--- src/rtl/clock_pkg.sv ---
// Shared encodings and BCD limits for the HH:MM clock: mode codes, digit
// maxima and the blank-digit key value.
package clock_pkg;

   typedef enum logic [2:0] {
      MODE_NORMAL = 3'd0,
      MODE_MU     = 3'd1,
      MODE_MT     = 3'd2,
      MODE_HU     = 3'd3,
      MODE_HT     = 3'd4,
      MODE_SW     = 3'd5
   } mode_e;

   localparam logic [3:0] HT_MAX       = 4'd2;
   localparam logic [3:0] HU_MAX       = 4'd9;
   localparam logic [3:0] HU_MAX_AT_20 = 4'd3;
   localparam logic [3:0] MT_MAX       = 4'd5;
   localparam logic [3:0] MU_MAX       = 4'd9;
   localparam logic [5:0] SEC_MAX      = 6'd59;
   localparam logic [3:0] KEY_BLANK    = 4'hF;

   function automatic logic [3:0] bcd_inc_wrap(input logic [3:0] d, input logic [3:0] max);
      return (d >= max) ? 4'd0 : d + 4'd1;
   endfunction

endpackage

--- src/rtl/btn_debounce.sv ---
// Active-low button conditioner: 2-FF synchroniser, hold-time debounce and a
// one-cycle pulse on each accepted press (stable 1->0).
module btn_debounce #(
   parameter int unsigned DEBOUNCE_CYC = 270_000
) (
   input  logic clk,
   input  logic rst_n,
   input  logic btn_n,
   output logic press
);

   localparam int unsigned CNT_W = (DEBOUNCE_CYC > 1) ? $clog2(DEBOUNCE_CYC) : 1;

   logic             sync1;
   logic             sync2;
   logic             stable;
   logic [CNT_W-1:0] cnt;

   always_ff @(posedge clk or negedge rst_n) begin
      if (!rst_n) begin
         sync1  <= 1'b1;
         sync2  <= 1'b1;
         stable <= 1'b1;
         cnt    <= '0;
         press  <= 1'b0;
      end else begin
         sync1 <= btn_n;
         sync2 <= sync1;
         press <= 1'b0;
         // Any return to the stable level restarts the hold count.
         if (sync2 != stable) begin
            if (cnt == CNT_W'(DEBOUNCE_CYC - 1)) begin
               stable <= sync2;
               cnt    <= '0;
               press  <= ~sync2;
            end else begin
               cnt <= cnt + 1'b1;
            end
         end else begin
            cnt <= '0;
         end
      end
   end

endmodule

--- src/rtl/time_set_ctrl.sv ---
// HH:MM timekeeping, set-mode FSM, button conditioning and digit scan.
// Define TIME_SET_STOPWATCH_EN to build the STOPWATCH mode and its counter.
module time_set_ctrl
   import clock_pkg::*;
#(
   parameter int unsigned SEC_DIV      = 27_000_000,
   parameter int unsigned SCAN_DIV     = 27_000,
   parameter int unsigned DEBOUNCE_CYC = 270_000
) (
   input  logic       clk,
   input  logic       rst_n,
   input  logic       btn_mode_n,
   input  logic       btn_inc_n,
   output logic       sec_en,
   output logic [2:0] control_dig,
   output logic [1:0] sel,
   output logic [3:0] key
);

   localparam int unsigned PRE_W  = (SEC_DIV  > 1) ? $clog2(SEC_DIV)  : 1;
   localparam int unsigned SCAN_W = (SCAN_DIV > 1) ? $clog2(SCAN_DIV) : 1;

   logic              mode_press;
   logic              inc_raw;
   logic              inc_press;
   mode_e             state;
   mode_e             state_nxt;
   logic [PRE_W-1:0]  pre;
   logic              tick;
   logic [SCAN_W-1:0] scan_cnt;
   logic [1:0]        sel_nxt;
   logic [3:0]        disp;
   logic [5:0]        sec_cnt;
   logic [3:0]        ht, hu, mt, mu;
   logic              counting;
   logic              leave_mu;
   logic              min_carry;

   btn_debounce #(.DEBOUNCE_CYC(DEBOUNCE_CYC)) u_mode_db (
      .clk   (clk),
      .rst_n (rst_n),
      .btn_n (btn_mode_n),
      .press (mode_press)
   );

   btn_debounce #(.DEBOUNCE_CYC(DEBOUNCE_CYC)) u_inc_db (
      .clk   (clk),
      .rst_n (rst_n),
      .btn_n (btn_inc_n),
      .press (inc_raw)
   );

   always_ff @(posedge clk or negedge rst_n) begin
      if (!rst_n)    pre <= '0;
      else if (tick) pre <= '0;
      else           pre <= pre + 1'b1;
   end

   always_comb begin
      tick   = (pre == PRE_W'(SEC_DIV - 1));
      sec_en = (pre < PRE_W'(SEC_DIV / 2));
   end

   always_ff @(posedge clk or negedge rst_n) begin
      if (!rst_n) state <= MODE_NORMAL;
      else        state <= state_nxt;
   end

   always_comb begin
      state_nxt = state;
      if (mode_press) begin
         case (state)
            MODE_NORMAL: state_nxt = MODE_HT;
            MODE_HT:     state_nxt = MODE_HU;
            MODE_HU:     state_nxt = MODE_MT;
            MODE_MT:     state_nxt = MODE_MU;
`ifdef TIME_SET_STOPWATCH_EN
            MODE_MU:     state_nxt = MODE_SW;
`else
            MODE_MU:     state_nxt = MODE_NORMAL;
`endif
            MODE_SW:     state_nxt = MODE_NORMAL;
            default:     state_nxt = MODE_NORMAL;
         endcase
      end
   end

   always_comb begin
      control_dig = state;
   end

   // Events are qualified with the pre-transition state; mode beats increment.
   always_comb begin
      inc_press = inc_raw & ~mode_press;
      counting  = (state == MODE_NORMAL) || (state == MODE_SW);
      leave_mu  = (state == MODE_MU) && mode_press;
      min_carry = tick && counting && (sec_cnt == SEC_MAX);
   end

   always_ff @(posedge clk or negedge rst_n) begin
      if (!rst_n) begin
         sec_cnt <= '0;
      end else if (leave_mu) begin
         sec_cnt <= '0;
      end else if (tick && counting) begin
         sec_cnt <= (sec_cnt == SEC_MAX) ? 6'd0 : sec_cnt + 6'd1;
      end
   end

   always_ff @(posedge clk or negedge rst_n) begin
      if (!rst_n) begin
         ht <= '0;
         hu <= '0;
         mt <= '0;
         mu <= '0;
      end else if (min_carry) begin
         mu <= bcd_inc_wrap(mu, MU_MAX);
         if (mu == MU_MAX) begin
            mt <= bcd_inc_wrap(mt, MT_MAX);
            if (mt == MT_MAX) begin
               if (ht == HT_MAX && hu == HU_MAX_AT_20) begin
                  ht <= '0;
                  hu <= '0;
               end else if (hu == HU_MAX) begin
                  hu <= '0;
                  ht <= ht + 4'd1;
               end else begin
                  hu <= hu + 4'd1;
               end
            end
         end
      end else if (inc_press) begin
         case (state)
            MODE_HT: begin
               ht <= bcd_inc_wrap(ht, HT_MAX);
               if (ht == HT_MAX - 4'd1 && hu > HU_MAX_AT_20) hu <= HU_MAX_AT_20;
            end
            MODE_HU: hu <= bcd_inc_wrap(hu, (ht == HT_MAX) ? HU_MAX_AT_20 : HU_MAX);
            MODE_MT: mt <= bcd_inc_wrap(mt, MT_MAX);
            MODE_MU: mu <= bcd_inc_wrap(mu, MU_MAX);
            default: ;
         endcase
      end
   end

`ifdef TIME_SET_STOPWATCH_EN
   logic       sw_run;
   logic [3:0] sw_tens;
   logic [3:0] sw_units;

   // Count uses the run flag as it was before any toggle in the same cycle.
   always_ff @(posedge clk or negedge rst_n) begin
      if (!rst_n) begin
         sw_run   <= 1'b0;
         sw_tens  <= '0;
         sw_units <= '0;
      end else if (leave_mu) begin
         sw_run   <= 1'b0;
         sw_tens  <= '0;
         sw_units <= '0;
      end else if (state == MODE_SW) begin
         if (tick && sw_run) begin
            sw_units <= bcd_inc_wrap(sw_units, MU_MAX);
            if (sw_units == MU_MAX) sw_tens <= bcd_inc_wrap(sw_tens, MT_MAX);
         end
         if (inc_press) sw_run <= ~sw_run;
      end
   end
`endif

   always_comb begin
      sel_nxt = sel + 2'd1;
      disp    = '0;
      case (sel_nxt)
         2'd0: disp = ht;
         2'd1: disp = hu;
         2'd2: disp = mt;
         2'd3: disp = mu;
         default: disp = '0;
      endcase
`ifdef TIME_SET_STOPWATCH_EN
      if (state == MODE_SW) begin
         case (sel_nxt)
            2'd2:    disp = sw_tens;
            2'd3:    disp = sw_units;
            default: disp = KEY_BLANK;
         endcase
      end
`endif
   end

   // key is loaded together with sel so the display never sees skew.
   always_ff @(posedge clk or negedge rst_n) begin
      if (!rst_n) begin
         scan_cnt <= '0;
         sel      <= '0;
         key      <= '0;
      end else if (scan_cnt == SCAN_W'(SCAN_DIV - 1)) begin
         scan_cnt <= '0;
         sel      <= sel_nxt;
         key      <= disp;
      end else begin
         scan_cnt <= scan_cnt + 1'b1;
      end
   end

endmodule
--- config.mk ---
export PLATFORM = asap7
export DESIGN_NAME = time_set_ctrl
export DESIGN_NICKNAME = d
export VERILOG_FILES = /design/src/rtl/clock_pkg.sv /design/src/rtl/btn_debounce.sv /design/src/rtl/time_set_ctrl.sv
export SDC_FILE = /design/constraint.sdc
export NUM_CORES = 1
export LEC_CHECK = 0
export BUFFER_PORTS_ARGS = -buffer_cell BUFx2_ASAP7_75t_R
export CORE_ASPECT_RATIO = 0.5
export CORE_MARGIN = 1
export CORE_UTILIZATION = 60
export CORNER = TC
export CTS_BUF_LIST = BUFx4_ASAP7_75t_R BUFx8_ASAP7_75t_R BUFx16f_ASAP7_75t_R
export CTS_CLUSTER_DIAMETER = 15
export CTS_CLUSTER_SIZE = 16
export DETAILED_ROUTE_END_ITERATION = 8
export PLACE_DENSITY_LB_ADDON = 0.08
export RECOVER_POWER = 100
export SLEW_MARGIN = 20
export SYNTH_ARGS = -nofsm -noshare
export SYNTH_HDL_FRONTEND = slang
export SYNTH_HIERARCHICAL = 1
export SYNTH_MINIMUM_KEEP_SIZE = 0
export SYNTH_SLANG_ARGS = --single-unit
--- constraint.sdc ---
# times in ps, capacitances in fF
create_clock -name clk -period 750 [get_ports clk]
set_input_delay 112.5 -clock clk [delete_from_list [all_inputs] [get_ports clk]]
set_output_delay 112.5 -clock clk [all_outputs]
set_load 1 [all_outputs]
---- Word level (Yosys, flattened, before mapping) ----
Cells that the tools add are included.
W data, S select, Z words.
word-level totals
  register bits after elaboration ......... 117
  input bits .............................. 4
  output and inout port bits .............. 10
  logic and storage cells ................. 127
cells by class
  add/subtract/negate cells ............... 10
  magnitude comparators ................... 6
  eq/ne operators ......................... 25
  muxes and demuxes ....................... 42
  bitwise logic cells ..................... 4
  reductions and logical operators ........ 20
operators by type and width
  operator                 count
  $mux W4                  26
  $mux W19                 4
  $add A19 B1 Y19 const B  2
  $eq A19 B19 Y1 const B   2
  $add A25 B1 Y25 const B  1
  $eq A25 B25 Y1 const B   1
  $lt A25 B24 Y1 const B   1
  $mux W25                 1
  $mux W6                  3
  $add A4 B1 Y4 const B    4
  $pmux W4 S4              1
  $add A15 B1 Y15 const B  1
  $eq A15 B15 Y1 const B   1
  $mux W15                 1
  $pmux W3 S4              1
  $reduce_and A5 Y1        2
  $reduce_bool A2 Y1       5
  $eq A4 B2 Y1 const B     2
  $eq A4 B4 Y1 const B     2
  $pmux W4 S2              1
  $add A6 B1 Y6 const B    1
  $eq A3 B2 Y1 const B     2
  $eq A3 B3 Y1 const B     2
  $eq A6 B6 Y1 const B     1
  other kinds (25)         39

---- Longest topological paths before layout ----
Gate-level depths: netlist (run 1).
  depth after elaboration ................. 7
  depth in mapped cells ................... 9
  gate-level depth less buffers ........... 7

---- Modules after synthesis ----
Netlist (run 1), hierarchy kept.
modules (own cells, without submodules)
  module         instances  cells an instance  area an instance (um2)  seq. area each (um2)
  time_set_ctrl  1          387                56.745                  26.536
  btn_debounce   2          112                17.306                  8.719

---- Worst setup path before layout (run 1) ----
No wires, ideal clock.
  kind .................................... register to register
  from .................................... register pre[12]
  to ...................................... register ht[3]
  library setup time ...................... 28.0 ps
  arrival ................................. 387.2 ps
  data required time ...................... 722.0 ps
  path slack .............................. 334.8 ps
  stages on the path, launching flop included .. 9
  buffers on the path ..................... 1
  period minus slack after synthesis ...... 415.2 ps
  cell sequence ........................... DFFASRHQNx1 -> OR4x1 -> OR5x1 -> OR3x1 -> OR5x1 -> BUFx3 -> OA21x2 -> OR5x1 -> NAND3x1
between the ends
  word-level cells in the longest chain between the ends .. 5
  elaborated cells between the ends (all ways) .. 10
  classes of those cells .................. eq/ne: 4; mux: 1; reduce/logical: 5
ends and longest elaborated chain
  what                                            RTL line              text
  start: declaration                              time_set_ctrl.sv:28   logic [PRE_W-1:0] pre;
  start signal: assignment                        time_set_ctrl.sv:56   else pre <= pre + 1'b1;
  $eq A25 B25 Y1 (*)                              time_set_ctrl.sv:60   tick = (pre == PRE_W'(SEC_DIV - 1));
  $logic_and A1 B1 Y1 (*) (2 in a row)            time_set_ctrl.sv:97   min_carry = tick && counting && (sec_cnt == SEC_MAX);
  $ne A3 B1 Y1 (no line) (tied with other cells)  --
  $reduce_and A5 Y1 (no line)                     --
  end signal: assignment                          time_set_ctrl.sv:126  ht <= ht + 4'd1;
  end signal: assignment                          time_set_ctrl.sv:135  ht <= bcd_inc_wrap(ht, HT_MAX);
  end: declaration                                time_set_ctrl.sv:34   logic [3:0] ht, hu, mt, mu;
Every way passes the cells marked *; elsewhere a longest branch is shown, timed or not.
A chain may end at the register's enable or synchronous reset.

---- Worst setup path after layout (run 1) ----
  from .................................... register pre[5]
  to ...................................... output sec_en
between the ends
  word-level cells in the longest chain between the ends .. 1
ends and longest elaborated chain
  what              RTL line             text
  $lt A25 B24 Y1    time_set_ctrl.sv:61  sec_en = (pre < PRE_W'(SEC_DIV / 2));
  end: declaration  time_set_ctrl.sv:14  output logic sec_en,
No other way between the ends.

==> results of run 1 <==
==> power groups by stage <==
stage | Sequential (mW) | Combinational, mW | Clock (mW)
2_1_floorplan | 0.110 | 0.00734 | 0
3_3_place_gp | 0.110 | 0.0115 | 0
3_5_place_dp | 0.110 | 0.0116 | 0
4_1_cts | 0.108 | 0.0116 | 0.268
5_1_grt | 0.108 | 0.0127 | 0.275
6_report | 0.108 | 0.0117 | 0.267
==> worst max-delay path: stages, from the launching register on <==
cell         delay [ps]
DFFASRHQNx1          76
OR2x2                41
AND3x1               21
OR4x1                37
AND4x1               19
OR3x1                28
AND2x2               20
BUFx2                19
==> cells by family after synthesis <==
logic type,count (synthesis)
xor+xnor,33
buf+inv,84
simple gates,264
compound gates,111
flops,116
other cells,3
==> sequential cells by signal, indices dropped and copies added, names as in the netlist, 3 cells and up <==
name           cells
pre               25
u_inc_db/cnt      19
mt                 3
sec_cnt            6
scan_cnt          15
mu                 4
key                4
u_mode_db/cnt     19
ht                 4
hu                 4
control_dig        3
==> worst paths after layout <==
path | startpoint | endpoint | slack, ps | depth (start not counted)
min in group asynchronous | rst_n | hu[3] | 60 | 1
min | btn_inc_n | u_inc_db/sync1 | 7 | 1
max reg2reg | pre[12] | ht[3] | 278 | 7
max | pre[5] | sec_en | 269 | 7
min reg2reg | u_inc_db/sync1 | u_inc_db/sync2 | 43 | 1
max in group asynchronous | rst_n | u_inc_db/stable | 475 | 2
==> area by class of cell <==
class	count	area, um2	area share (%)
sequential	116	43.97	42.13
multi-input combinational	408	42.63	40.85
clock buffer	19	5.511	5.281
tie	116	5.074	4.862
inverter	59	2.581	2.473
tap	64	1.866	1.788
clock inverter	13	1.633	1.565
timing repair buffer	15	1.094	1.048
==> through the flow <==
stage               cell area [um2]  total power, mW
detailed placement            97.26           0.1217
global placement              97.26           0.1216
floorplan                     96.30           0.1172
finish                        104.4           0.3860
CTS                           104.4           0.3874
global route                  104.4           0.3956
==> cells in the final DEF, fill, tap and decap left out, types with 3 or more instances in the layout <==
cell type and n:
NOR2x1 17, BUFx16f 16, BUFx2 15, OAI21x1 30
INVx4 3, OR2x2 16, OR4x1 28, OA211x2 20
AOI21x1 12, AND5x1 4, OR3x1 39, XNOR2x2 12
AO21x1 24, AND3x1 46, OR4x2 6, OR5x1 22
NOR3x1 4, DFFASRHQNx1 116, INVx5 4, INVx1 59
XOR2x2 21, OA22x2 3, AND4x1 8, TIEHIx1 116
OA21x2 16, NAND2x1 43, AND2x2 28
==> routing by layer <==
metal  part of all wire (%)  global-route usage (%)  up-vias
M1                        -                       -     2280
M2                       41                   22.04     3486
M3                       49                   17.79      332
M4                      7.9                   2.622       28
M5                      1.5                   2.301        0
M6                        0                       0        0
M7                        0                       0        -
==> key figures, run 1 <==
Run status
  – Status: finished, final reports clean

Synthesis
  – Largest family of logic cells by synthesized area: simple AND/OR/NAND/NOR gates
  – Adder-cell share of the synthesized area: 0%
  – Most common cell in the synthesized netlist: DFFASRHQNx1
  – Top post-synthesis cells by area: DFFASRHQNx1 (48%), AND3x1 (4.4%), NAND2x1 (4.1%)
  – Ys Warns: 34
  – Main synth FF type: DFFASRHQNx1
  – Commonest cells post-synth: DFFASRHQNx1 (116), INVx1 (59), AND3x1 (46)
  – Synth Cell Area: 91.36 um2
  – Yosys top cell area share: about half
  – Syn Area/Cell: about 0.15 um2
  – Compound-Gate Fraction of Synth Area: between 10% and 20%
  – FFs w/ async S/R, synth: 100.0%
  – Area share of and/or/nand/nor cells after synthesis: a little over a quarter
  – Synth area leader: DFFASRHQNx1
  – Post-Synthesis Cells: between 600 and 700
  – Flops & latches, synth: about 120
  – Synth unique cells: 32
  – Register area share after synthesis: between 40% and 50%
  – XOR/XNOR Fraction of Synth Area: 5.793%

Floorplanning
  – Die Ht: approximately 11 um
  – Width of the die: 19.45 um
  – CORE AREA: ~150 um2
  – Number of I/O pins: 14
  – Die Area: roughly 210 um2
  – Rows: 32
  – Initial Util: between 60 and 70%

Drt
  – Avg WL per Cell: roughly 1.8 um
  – DR vias: 6126
  – WL final: around 1.5 mm
  – DR pass1 iterations: 4
  – Drt drc: 0
  – Wl on M2: between 600 and 700 um
  – Detailed router's first-iteration violation count: approximately 190
  – Routed length on M4: 117 um
  – M3 WL post-DR: between 700 and 800 um
  – Vias per inst: 7.563
  – ANT nets after route: 0

Setup path
  – Critical Path Source Type: register
  – Crit. End Element: primary output
  – Worst Path Required: between 600 and 700 ps
  – Critical path class: register to primary output
  – CP max FO: 5
  – Crit path DAT: about 370 ps

CTS
  – Setup bufs post-CTS: 0
  – CTS tree: built
  – # H-tree levels: 4
  – Sink Count: 116
  – Root cell of the clock tree: BUFx4
  – Worst-skew pair later-pin latency: 107 ps
  – CTS clk-pin slew, worst paths: 14 ps
  – Post-CTS sizing: 0
  – Total CTS buffers: 17
  – Max clock buf depth: 2
  – CTS Hold Buffers Added: 0

Cells and area
  – P&R area growth vs syn: 14.24%
  – Fill count: between 700 and 800
  – Non-filler cells, final: 810
  – Diode count: 0
  – Final Util: 69.47%
  – Layout cell share with drive strength beyond 1: between 20% and 30%
  – Total Nets Final: between 700 and 800

Power and ir drop
  – Seq pwr share: between 20% and 30%
  – Pleak: around 80 nW
  – Switching pwr: ~110 uW
  – Internal: between 200 and 300 uW
  – Worst IR Drop VDD: roughly 2.1 mV
  – Clock Power Share: between 60 and 70%
  – Logic pwr share: approximately 3.0%
  – Pwr Density: about 3700 nW/um2
  – Sw Ratio: 28.70%

Timing
  – Fin. Hold Viols: 0
  – FMAX: about 2.1 GHz
  – Period Utilization, post-route: 64.09%
  – Worst Hold Slack: about 7.1 ps
  – Setup ws final: approximately 270 ps
  – Worst slew pin tran: 285.0 ps
  – Max Slew Vio Count: 0
  – Final setup vio count: 0
  – Setup TNS: 0 ps
  – RSZ-0062 raised after global routing: false
  – Slew margin rel.: 10.93%
  – Clock skew: ~8.2 ps
  – Time the worst path needs with I/O delays and setup: between 400 and 500 ps

Min path
  – Hold Crit Class: input port to register

Global route
  – First-pass GRT wire length: 2.489 mm
  – Total grt overflow: 0
  – Number of global-route vias before repair: around 5500
  – Total track usage: under 10%
  – Largest net degree at the start of global routing: 60

Placed design
  – # placed instances: roughly 780
  – Placer Congestion: between 0.5 and 0.6
  – Place WS: approximately 280 ps
  – Post-DP HPWL: approximately 1 mm
  – PortBufs: 13

Job
  – Max Cap Viol: 0
(Power assumes the default switching activity.)
==> run 2: changes to the inputs <==
- clock period: 750 -> 500 ps (I/O delays scaled with it)
==> run 2 against run 1 <==
Total power increased by 49%; first-iteration DRC count is 19% higher; die area unchanged; final area grew 0.31%; sequential power is 50% higher; critical path depth is the same.
==> key figures, run 2 (same netlist as run 1, synthesis figures left out) <==
Run status
  – Status: finished, final reports clean (unchanged)

CTS
  – Sink Count: 116 (unchanged)
  – CTS Hold Buffers Added: 5 (was 0)
  – # H-tree levels: 4 (unchanged)
  – Root cell of the clock tree: BUFx4 (unchanged)
  – Total CTS buffers: 17 (unchanged)
  – Setup bufs post-CTS: 0 (unchanged)
  – CTS tree: built (unchanged)
  – Post-CTS sizing: 0 (unchanged)
  – CTS clk-pin slew, worst paths: 14 ps (about the same)
  – Max clock buf depth: 2 (unchanged)
  – Worst-skew pair later-pin latency: 108 ps (was 107 ps)

Setup path
  – Critical path class: register to primary output (unchanged)
  – Crit path DAT: 365 ps (was 368 ps)
  – Worst Path Required: 425 ps (was 638 ps)
  – Critical Path Source Type: register (unchanged)
  – Crit. End Element: primary output (unchanged)
  – CP max FO: 5 (unchanged)

Floorplanning
  – Number of I/O pins: 14 (unchanged)
  – CORE AREA: 150.2 um2 (unchanged)
  – Initial Util: 60.81% (unchanged)
  – Rows: 32 (unchanged)
  – Die Area: 208.6 um2 (unchanged)
  – Width of the die: 19.45 um (unchanged)
  – Die Ht: 10.73 um (unchanged)

Drt
  – DR vias: 6001 (was 6126)
  – WL final: 1.427 mm (was 1.483 mm)
  – Vias per inst: 7.336 (was 7.563)
  – Detailed router's first-iteration violation count: 229 (was 193)
  – ANT nets after route: 0 (unchanged)
  – Drt drc: 0 (unchanged)
  – DR pass1 iterations: 4 (unchanged)
  – Avg WL per Cell: 1.744 um (was 1.831 um)

Timing
  – Time the worst path needs with I/O delays and setup: roughly 440 ps
  – Clock skew: 10.57 ps (was 8.216 ps)
  – Setup ws final: 59.75 ps (was 269.3 ps)
  – Worst Hold Slack: 4.135 ps (was 7.086 ps)
  – Max Slew Vio Count: 0 (unchanged)
  – Final setup vio count: 0 (unchanged)
  – Fin. Hold Viols: 0 (unchanged)
  – Period Utilization, post-route: 88.05%
  – FMAX: about 2.3 GHz
  – Setup TNS: 0 ps (unchanged)
  – Worst slew pin tran: 279.9 ps (was 285.0 ps)
  – Slew margin rel.: 12.53% (was 10.93%)
  – RSZ-0062 raised after global routing: false (unchanged)

Placed design
  – Dpl cell area: 97.58 um2 (was 97.26 um2)
  – Place WS: 93.55 ps (was 277.2 ps)
  – Post-DP HPWL: 1.009 mm (was 1.020 mm)
  – Placer Congestion: 0.5779 (was 0.5561)
  – PortBufs: 13 (unchanged)

Power and ir drop
  – Pwr Density: 5480 nW/um2 (was 3698 nW/um2)
  – Pleak: 80.41 nW (was 79.74 nW)
  – Worst IR Drop VDD: 3.274 mV (was 2.110 mV)

Global route
  – Largest net degree at the start of global routing: 57 (was 60)
  – Total track usage: 8.857% (was 9.104%)
  – Number of global-route vias before repair: 5386 (was 5473)
  – First-pass GRT wire length: 2.434 mm (was 2.489 mm)
  – Total grt overflow: 0 (unchanged)

Cells and area
  – Biggest regs: pre x25, u_inc_db/cnt x19, u_mode_db/cnt x19 (unchanged)
  – Max reg flops: 25 (unchanged)
  – Largest reg by FF count: pre (unchanged)
  – Total Nets Final: 745 (was 737)
  – Final Util: 69.68% (was 69.47%)
  – Diode count: 0 (unchanged)
  – P&R area growth vs syn: 14.59% (was 14.24%)
  – Commonest non-fill, non-tap cells in the layout: DFFASRHQNx1 (116), TIEHIx1 (116), INVx1 (59) (unchanged)
  – Layout cell share with drive strength beyond 1: 24.01% (was 23.19%)
  – Final instance area: 104.7 um2 (was 104.4 um2)

Job
  – Max Cap Viol: 0 (unchanged)

Min path
  – Hold Crit Class: input port to register (unchanged)
run 2: changes by cell type in the layout (fill, tap and decap cells not counted), sizes merged:
cell	before	now
BUF	34	41
CKINVDC	2	1
INV	70	72
run 2: critical path: stages, from the launching register on:
cell	delay, ps
DFFASRHQNx1	75
OR2x2	40
AND3x1	21
OR4x1	37
AND4x1	19
OR3x1	28
AND2x2	20
BUFx2	19
run 2: worst paths after layout:
| check | from | end | slack, ps | cells past startpoint |
|---|---|---|---|---|
| worst min-delay path | btn_inc_n | u_inc_db/sync1 | 4 | 3 |
| max in group asynchronous | rst_n | pre[8] | 294 | 3 |
| worst max-delay path | pre[5] | sec_en | 60 | 7 |
| min in group asynchronous | rst_n | mu[0] | 20 | 2 |
| worst max register to register | pre[12] | mt[2] | 83 | 8 |
| worst min register to register | u_mode_db/sync1 | u_mode_db/sync2 | 47 | 1 |
run 2: layout make-up:
| cell class | count | area, um2 |
|---|---|---|
| fill | 783 | 45.55 |
| tie | 116 | 5.074 |
| inverter | 59 | 2.581 |
| tap | 64 | 1.866 |
| clock buffer | 18 | 5.409 |
| multi-input combinational | 408 | 42.63 |
| sequential | 116 | 43.97 |
| timing repair buffer | 23 | 1.677 |
| clock inverter | 14 | 1.473 |
run 2: through the flow:
stage	total power, mW	cells
final	0.5737	818
after global placement	0.1824	781
after CTS	0.5765	818
after floorplan	0.1758	724
after global routing	0.5896	818
after detailed placement	0.1826	781
run 2: layer usage:
metal / routed length [um] / global-route usage, % / vias to the layer above
M5: 18 / 1.659 / 0
M4: 125 / 2.919 / 21
M2: 590 / 21.65 / 3389
M3: 693 / 17.27 / 295
M1: - / - / 2296
M7: 0 / 0 / -
M6: 0 / 0 / 0
run 2: power by group:
group	internal (mW)	leakage (nW)	switching (mW)
Combinational	0.00382	53.4	0.0142
Sequential	0.159	16.9	0.00244
Clock	0.247	10.0	0.147
==> run 3: changes to the inputs <==
- ABC_AREA: default -> 1
- PLACE_DENSITY: default -> 0.77
- PLACE_DENSITY_LB_ADDON: 0.08 -> default
==> run 3 against run 2 <==
First-iteration DRC count shrank 41%; synthesized cell count grew 34%; global-route usage grew 0.57 points; count of clock-buffer cells in the layout is the same; register-to-register slack lost 7 ps; final cell count grew 28%; sequential power is essentially flat; largest cell class is now multi-input combinational cells; highest routed layer unchanged.
==> key figures, run 3 <==
Run status
  – Status: finished, final reports clean (unchanged)

Global route
  – First-pass GRT wire length: 2.995 mm (was 2.434 mm)
  – Number of global-route vias before repair: 6647 (was 5386)
  – Total track usage: 9.423% (was 8.857%)
  – Total grt overflow: 0 (unchanged)
  – Largest net degree at the start of global routing: 46 (was 57)

Timing
  – RSZ-0062 raised after global routing: false (unchanged)
  – Clock skew: 9.072 ps (was 10.57 ps)
  – Slew margin rel.: 28.91% (was 12.53%)
  – Final setup vio count: 0 (unchanged)
  – Setup ws final: 68.24 ps (was 59.75 ps)
  – Worst Hold Slack: 19.19 ps (was 4.135 ps)
  – Fin. Hold Viols: 0 (unchanged)
  – Worst slew pin tran: 227.5 ps (was 279.9 ps)
  – Max Slew Vio Count: 0 (unchanged)
  – Period Utilization, post-route: 86.35% (was 88.05%)
  – Setup TNS: 0 ps (unchanged)
  – Time the worst path needs with I/O delays and setup: 431.8 ps (was 440.2 ps)
  – FMAX: 2.316 GHz (was 2.271 GHz)

Floorplanning
  – Die Area: 243.2 um2 (was 208.6 um2)
  – Initial Util: 60.78% (was 60.81%)
  – Number of I/O pins: 14 (unchanged)
  – Rows: 35 (was 32)
  – Width of the die: 21.08 um (was 19.45 um)
  – Die Ht: 11.54 um (was 10.73 um)
  – CORE AREA: 179.6 um2 (was 150.2 um2)

Power and ir drop
  – Final Total Pwr: 576.1 uW (was 573.7 uW)
  – Pwr Density: 4681 nW/um2 (was 5480 nW/um2)
  – Worst IR Drop VDD: 3.011 mV (was 3.274 mV)
  – Pleak: 94.16 nW (was 80.41 nW)

Cells and area
  – Biggest regs: pre x25, u_inc_db/cnt x19, u_mode_db/cnt x19 (unchanged)
  – P&R area growth vs syn: 12.71% (was 14.59%)
  – Final instance area: 123.1 um2 (was 104.7 um2)
  – Diode count: 0 (unchanged)
  – Largest reg by FF count: pre (unchanged)
  – Layout cell share with drive strength beyond 1: 18.01% (was 24.01%)
  – Max reg flops: 25 (unchanged)
  – Total Nets Final: 968 (was 745)
  – Non-filler cells, final: 1047 (was 818)
  – Final Util: 68.51% (was 69.68%)
  – Most common cell after layout, fill and taps aside: NOR2x1
  – Commonest non-fill, non-tap cells in the layout: NOR2x1 (131), INVx1 (119), DFFASRHQNx1 (116), TIEHIx1 (116), NAND2x1 (93) (was DFFASRHQNx1 (116), TIEHIx1 (116), INVx1 (59))

Synthesis
  – Synth unique cells: 41 (was 32)
  – Synth Cell Area: 109.2 um2 (was 91.36 um2)
  – Syn Area/Cell: 0.1338 um2 (was 0.1495 um2)
  – Synth area leader: DFFASRHQNx1 (unchanged)
  – Commonest cells post-synth: NOR2x1 (127), DFFASRHQNx1 (116), INVx1 (114) (was DFFASRHQNx1 (116), INVx1 (59), AND3x1 (46))
  – Most common cell in the synthesized netlist: NOR2x1 (was DFFASRHQNx1)
  – Main synth FF type: DFFASRHQNx1 (unchanged)
  – Top post-synthesis cells by area: DFFASRHQNx1 (40%), NOR2x1 (10%), NAND2x1 (7.1%) (was DFFASRHQNx1 (48%), AND3x1 (4.4%), NAND2x1 (4.1%))
  – Yosys top cell area share: 40.28% (was 48.13%)
  – Register area share after synthesis: 40.28% (was 48.13%)
  – FFs w/ async S/R, synth: 100.0% (unchanged)
  – Ys Warns: 34 (unchanged)
  – Post-Synthesis Cells: 816 (was 611)
  – Flops & latches, synth: 116 (unchanged)

CTS
  – Worst-skew pair later-pin latency: 108 ps (about the same)
  – # H-tree levels: 4 (unchanged)
  – Setup bufs post-CTS: 0 (unchanged)
  – Max clock buf depth: 2 (unchanged)
  – Total CTS buffers: 17 (unchanged)
  – Sink Count: 116 (unchanged)
  – CTS tree: built (unchanged)
  – Root cell of the clock tree: BUFx4 (unchanged)
  – CTS clk-pin slew, worst paths: 14 ps (about the same)

Min path
  – Hold Crit Class: input port to register (unchanged)

Drt
  – WL final: 1.791 mm (was 1.427 mm)
  – Vias per inst: 6.756 (was 7.336)
  – Avg WL per Cell: 1.711 um (was 1.744 um)
  – Detailed router's first-iteration violation count: 136 (was 229)
  – ANT nets after route: 0 (unchanged)
  – DR pass1 iterations: 3 (was 4)
  – DR vias: 7074 (was 6001)
  – Drt drc: 0 (unchanged)

Placed design
  – Placer Congestion: 0.5629 (was 0.5779)
  – PortBufs: 13 (unchanged)
  – Post-DP HPWL: 1.319 mm (was 1.009 mm)
  – Place WS: 149.7 ps (was 93.55 ps)
  – # placed instances: 1007 (was 781)
  – Dpl cell area: 116.5 um2 (was 97.58 um2)

Setup path
  – CP max FO: 6 (was 5)
  – Critical path class: register to primary output (unchanged)
  – Crit path DAT: 357 ps (was 365 ps)
  – Worst Path Required: 425 ps (about the same)
  – Crit. End Element: primary output (unchanged)
  – Critical Path Source Type: register (unchanged)

Job
  – Max Cap Viol: 0 (unchanged)
run 3: changes by cell type after synthesis, sizes merged, moves of 17 or more:
cell	previous run	this run
NOR2	17	139
INV	59	129
NAND2	43	97
OR4	34	2
OR5	22	3
BUF	25	7
AO21	24	41
OA211	20	3
run 3: routing by layer:
| metal | wire length [um] | vias up | GRT usage, % | share of wire [%] |
|---|---|---|---|---|
| M1 | - | 2770 | - | - |
| M7 | 0 | - | 0 | 0 |
| M2 | 725 | 4016 | 22.07 | 40 |
| M3 | 928 | 262 | 19.66 | 52 |
| M4 | 113 | 26 | 2.390 | 6.3 |
| M6 | 0 | 0 | 0 | 0 |
| M5 | 23 | 0 | 1.885 | 1.3 |
run 3: kinds of logic after synthesis:
family | count (synthesis) | synth area share, %
buffers and inverters | 136 | 6.197
xor gates and xnor gates | 32 | 4.714
DFF | 116 | 40.28
other | 3 | 0.1202
and+or+nand+nor | 399 | 36.04
AOI/OAI and AO/OA | 130 | 12.65
run 3: area by class of cell:
type	count	area, um2
Clock buffer	18	5.336
Clock inverter	14	1.487
Tap cell	70	2.041
Inverter	129	5.861
Timing Repair Buffer	23	1.677
Multi-Input combinational cell	561	57.61
Fill cell	951	56.57
Tie cell	116	5.074
Sequential cell	116	43.97
run 3: path summary, 6_finish.rpt:
kind	from	to	slack, ps	cells past startpoint
max	pre[9]	sec_en	68	7
min	btn_inc_n	u_inc_db/sync1	19	4
max reg2reg	pre[0]	mu[1]	76	9
min reg2reg	u_mode_db/sync1	u_mode_db/sync2	46	1
max in group asynchronous	rst_n	pre[16]	286	4
min in group asynchronous	rst_n	control_dig[1]	34	3
run 3: worst max-delay path, cell delays in order, from the launching register on:
cell and delay (ps):
DFFASRHQNx1 85, NOR2x1 26, AND3x1 40, AND2x2 25
AO32x1 23, AO21x1 21, AOI21x1 10, BUFx2 21
run 3: where the power goes:
group          internal [mW]  switching, mW  leakage [nW]
logic                0.00387         0.0162          67.3
registers              0.159        0.00188          16.9
clock network          0.244          0.151          9.95
run 3: timing repair:
| action | in CTS | in global routing |
|---|---|---|
| resized for setup | 0 | 0 |
| hold buffers | 5 | 3 |
| hold endpoints to repair | 39 | 3 |
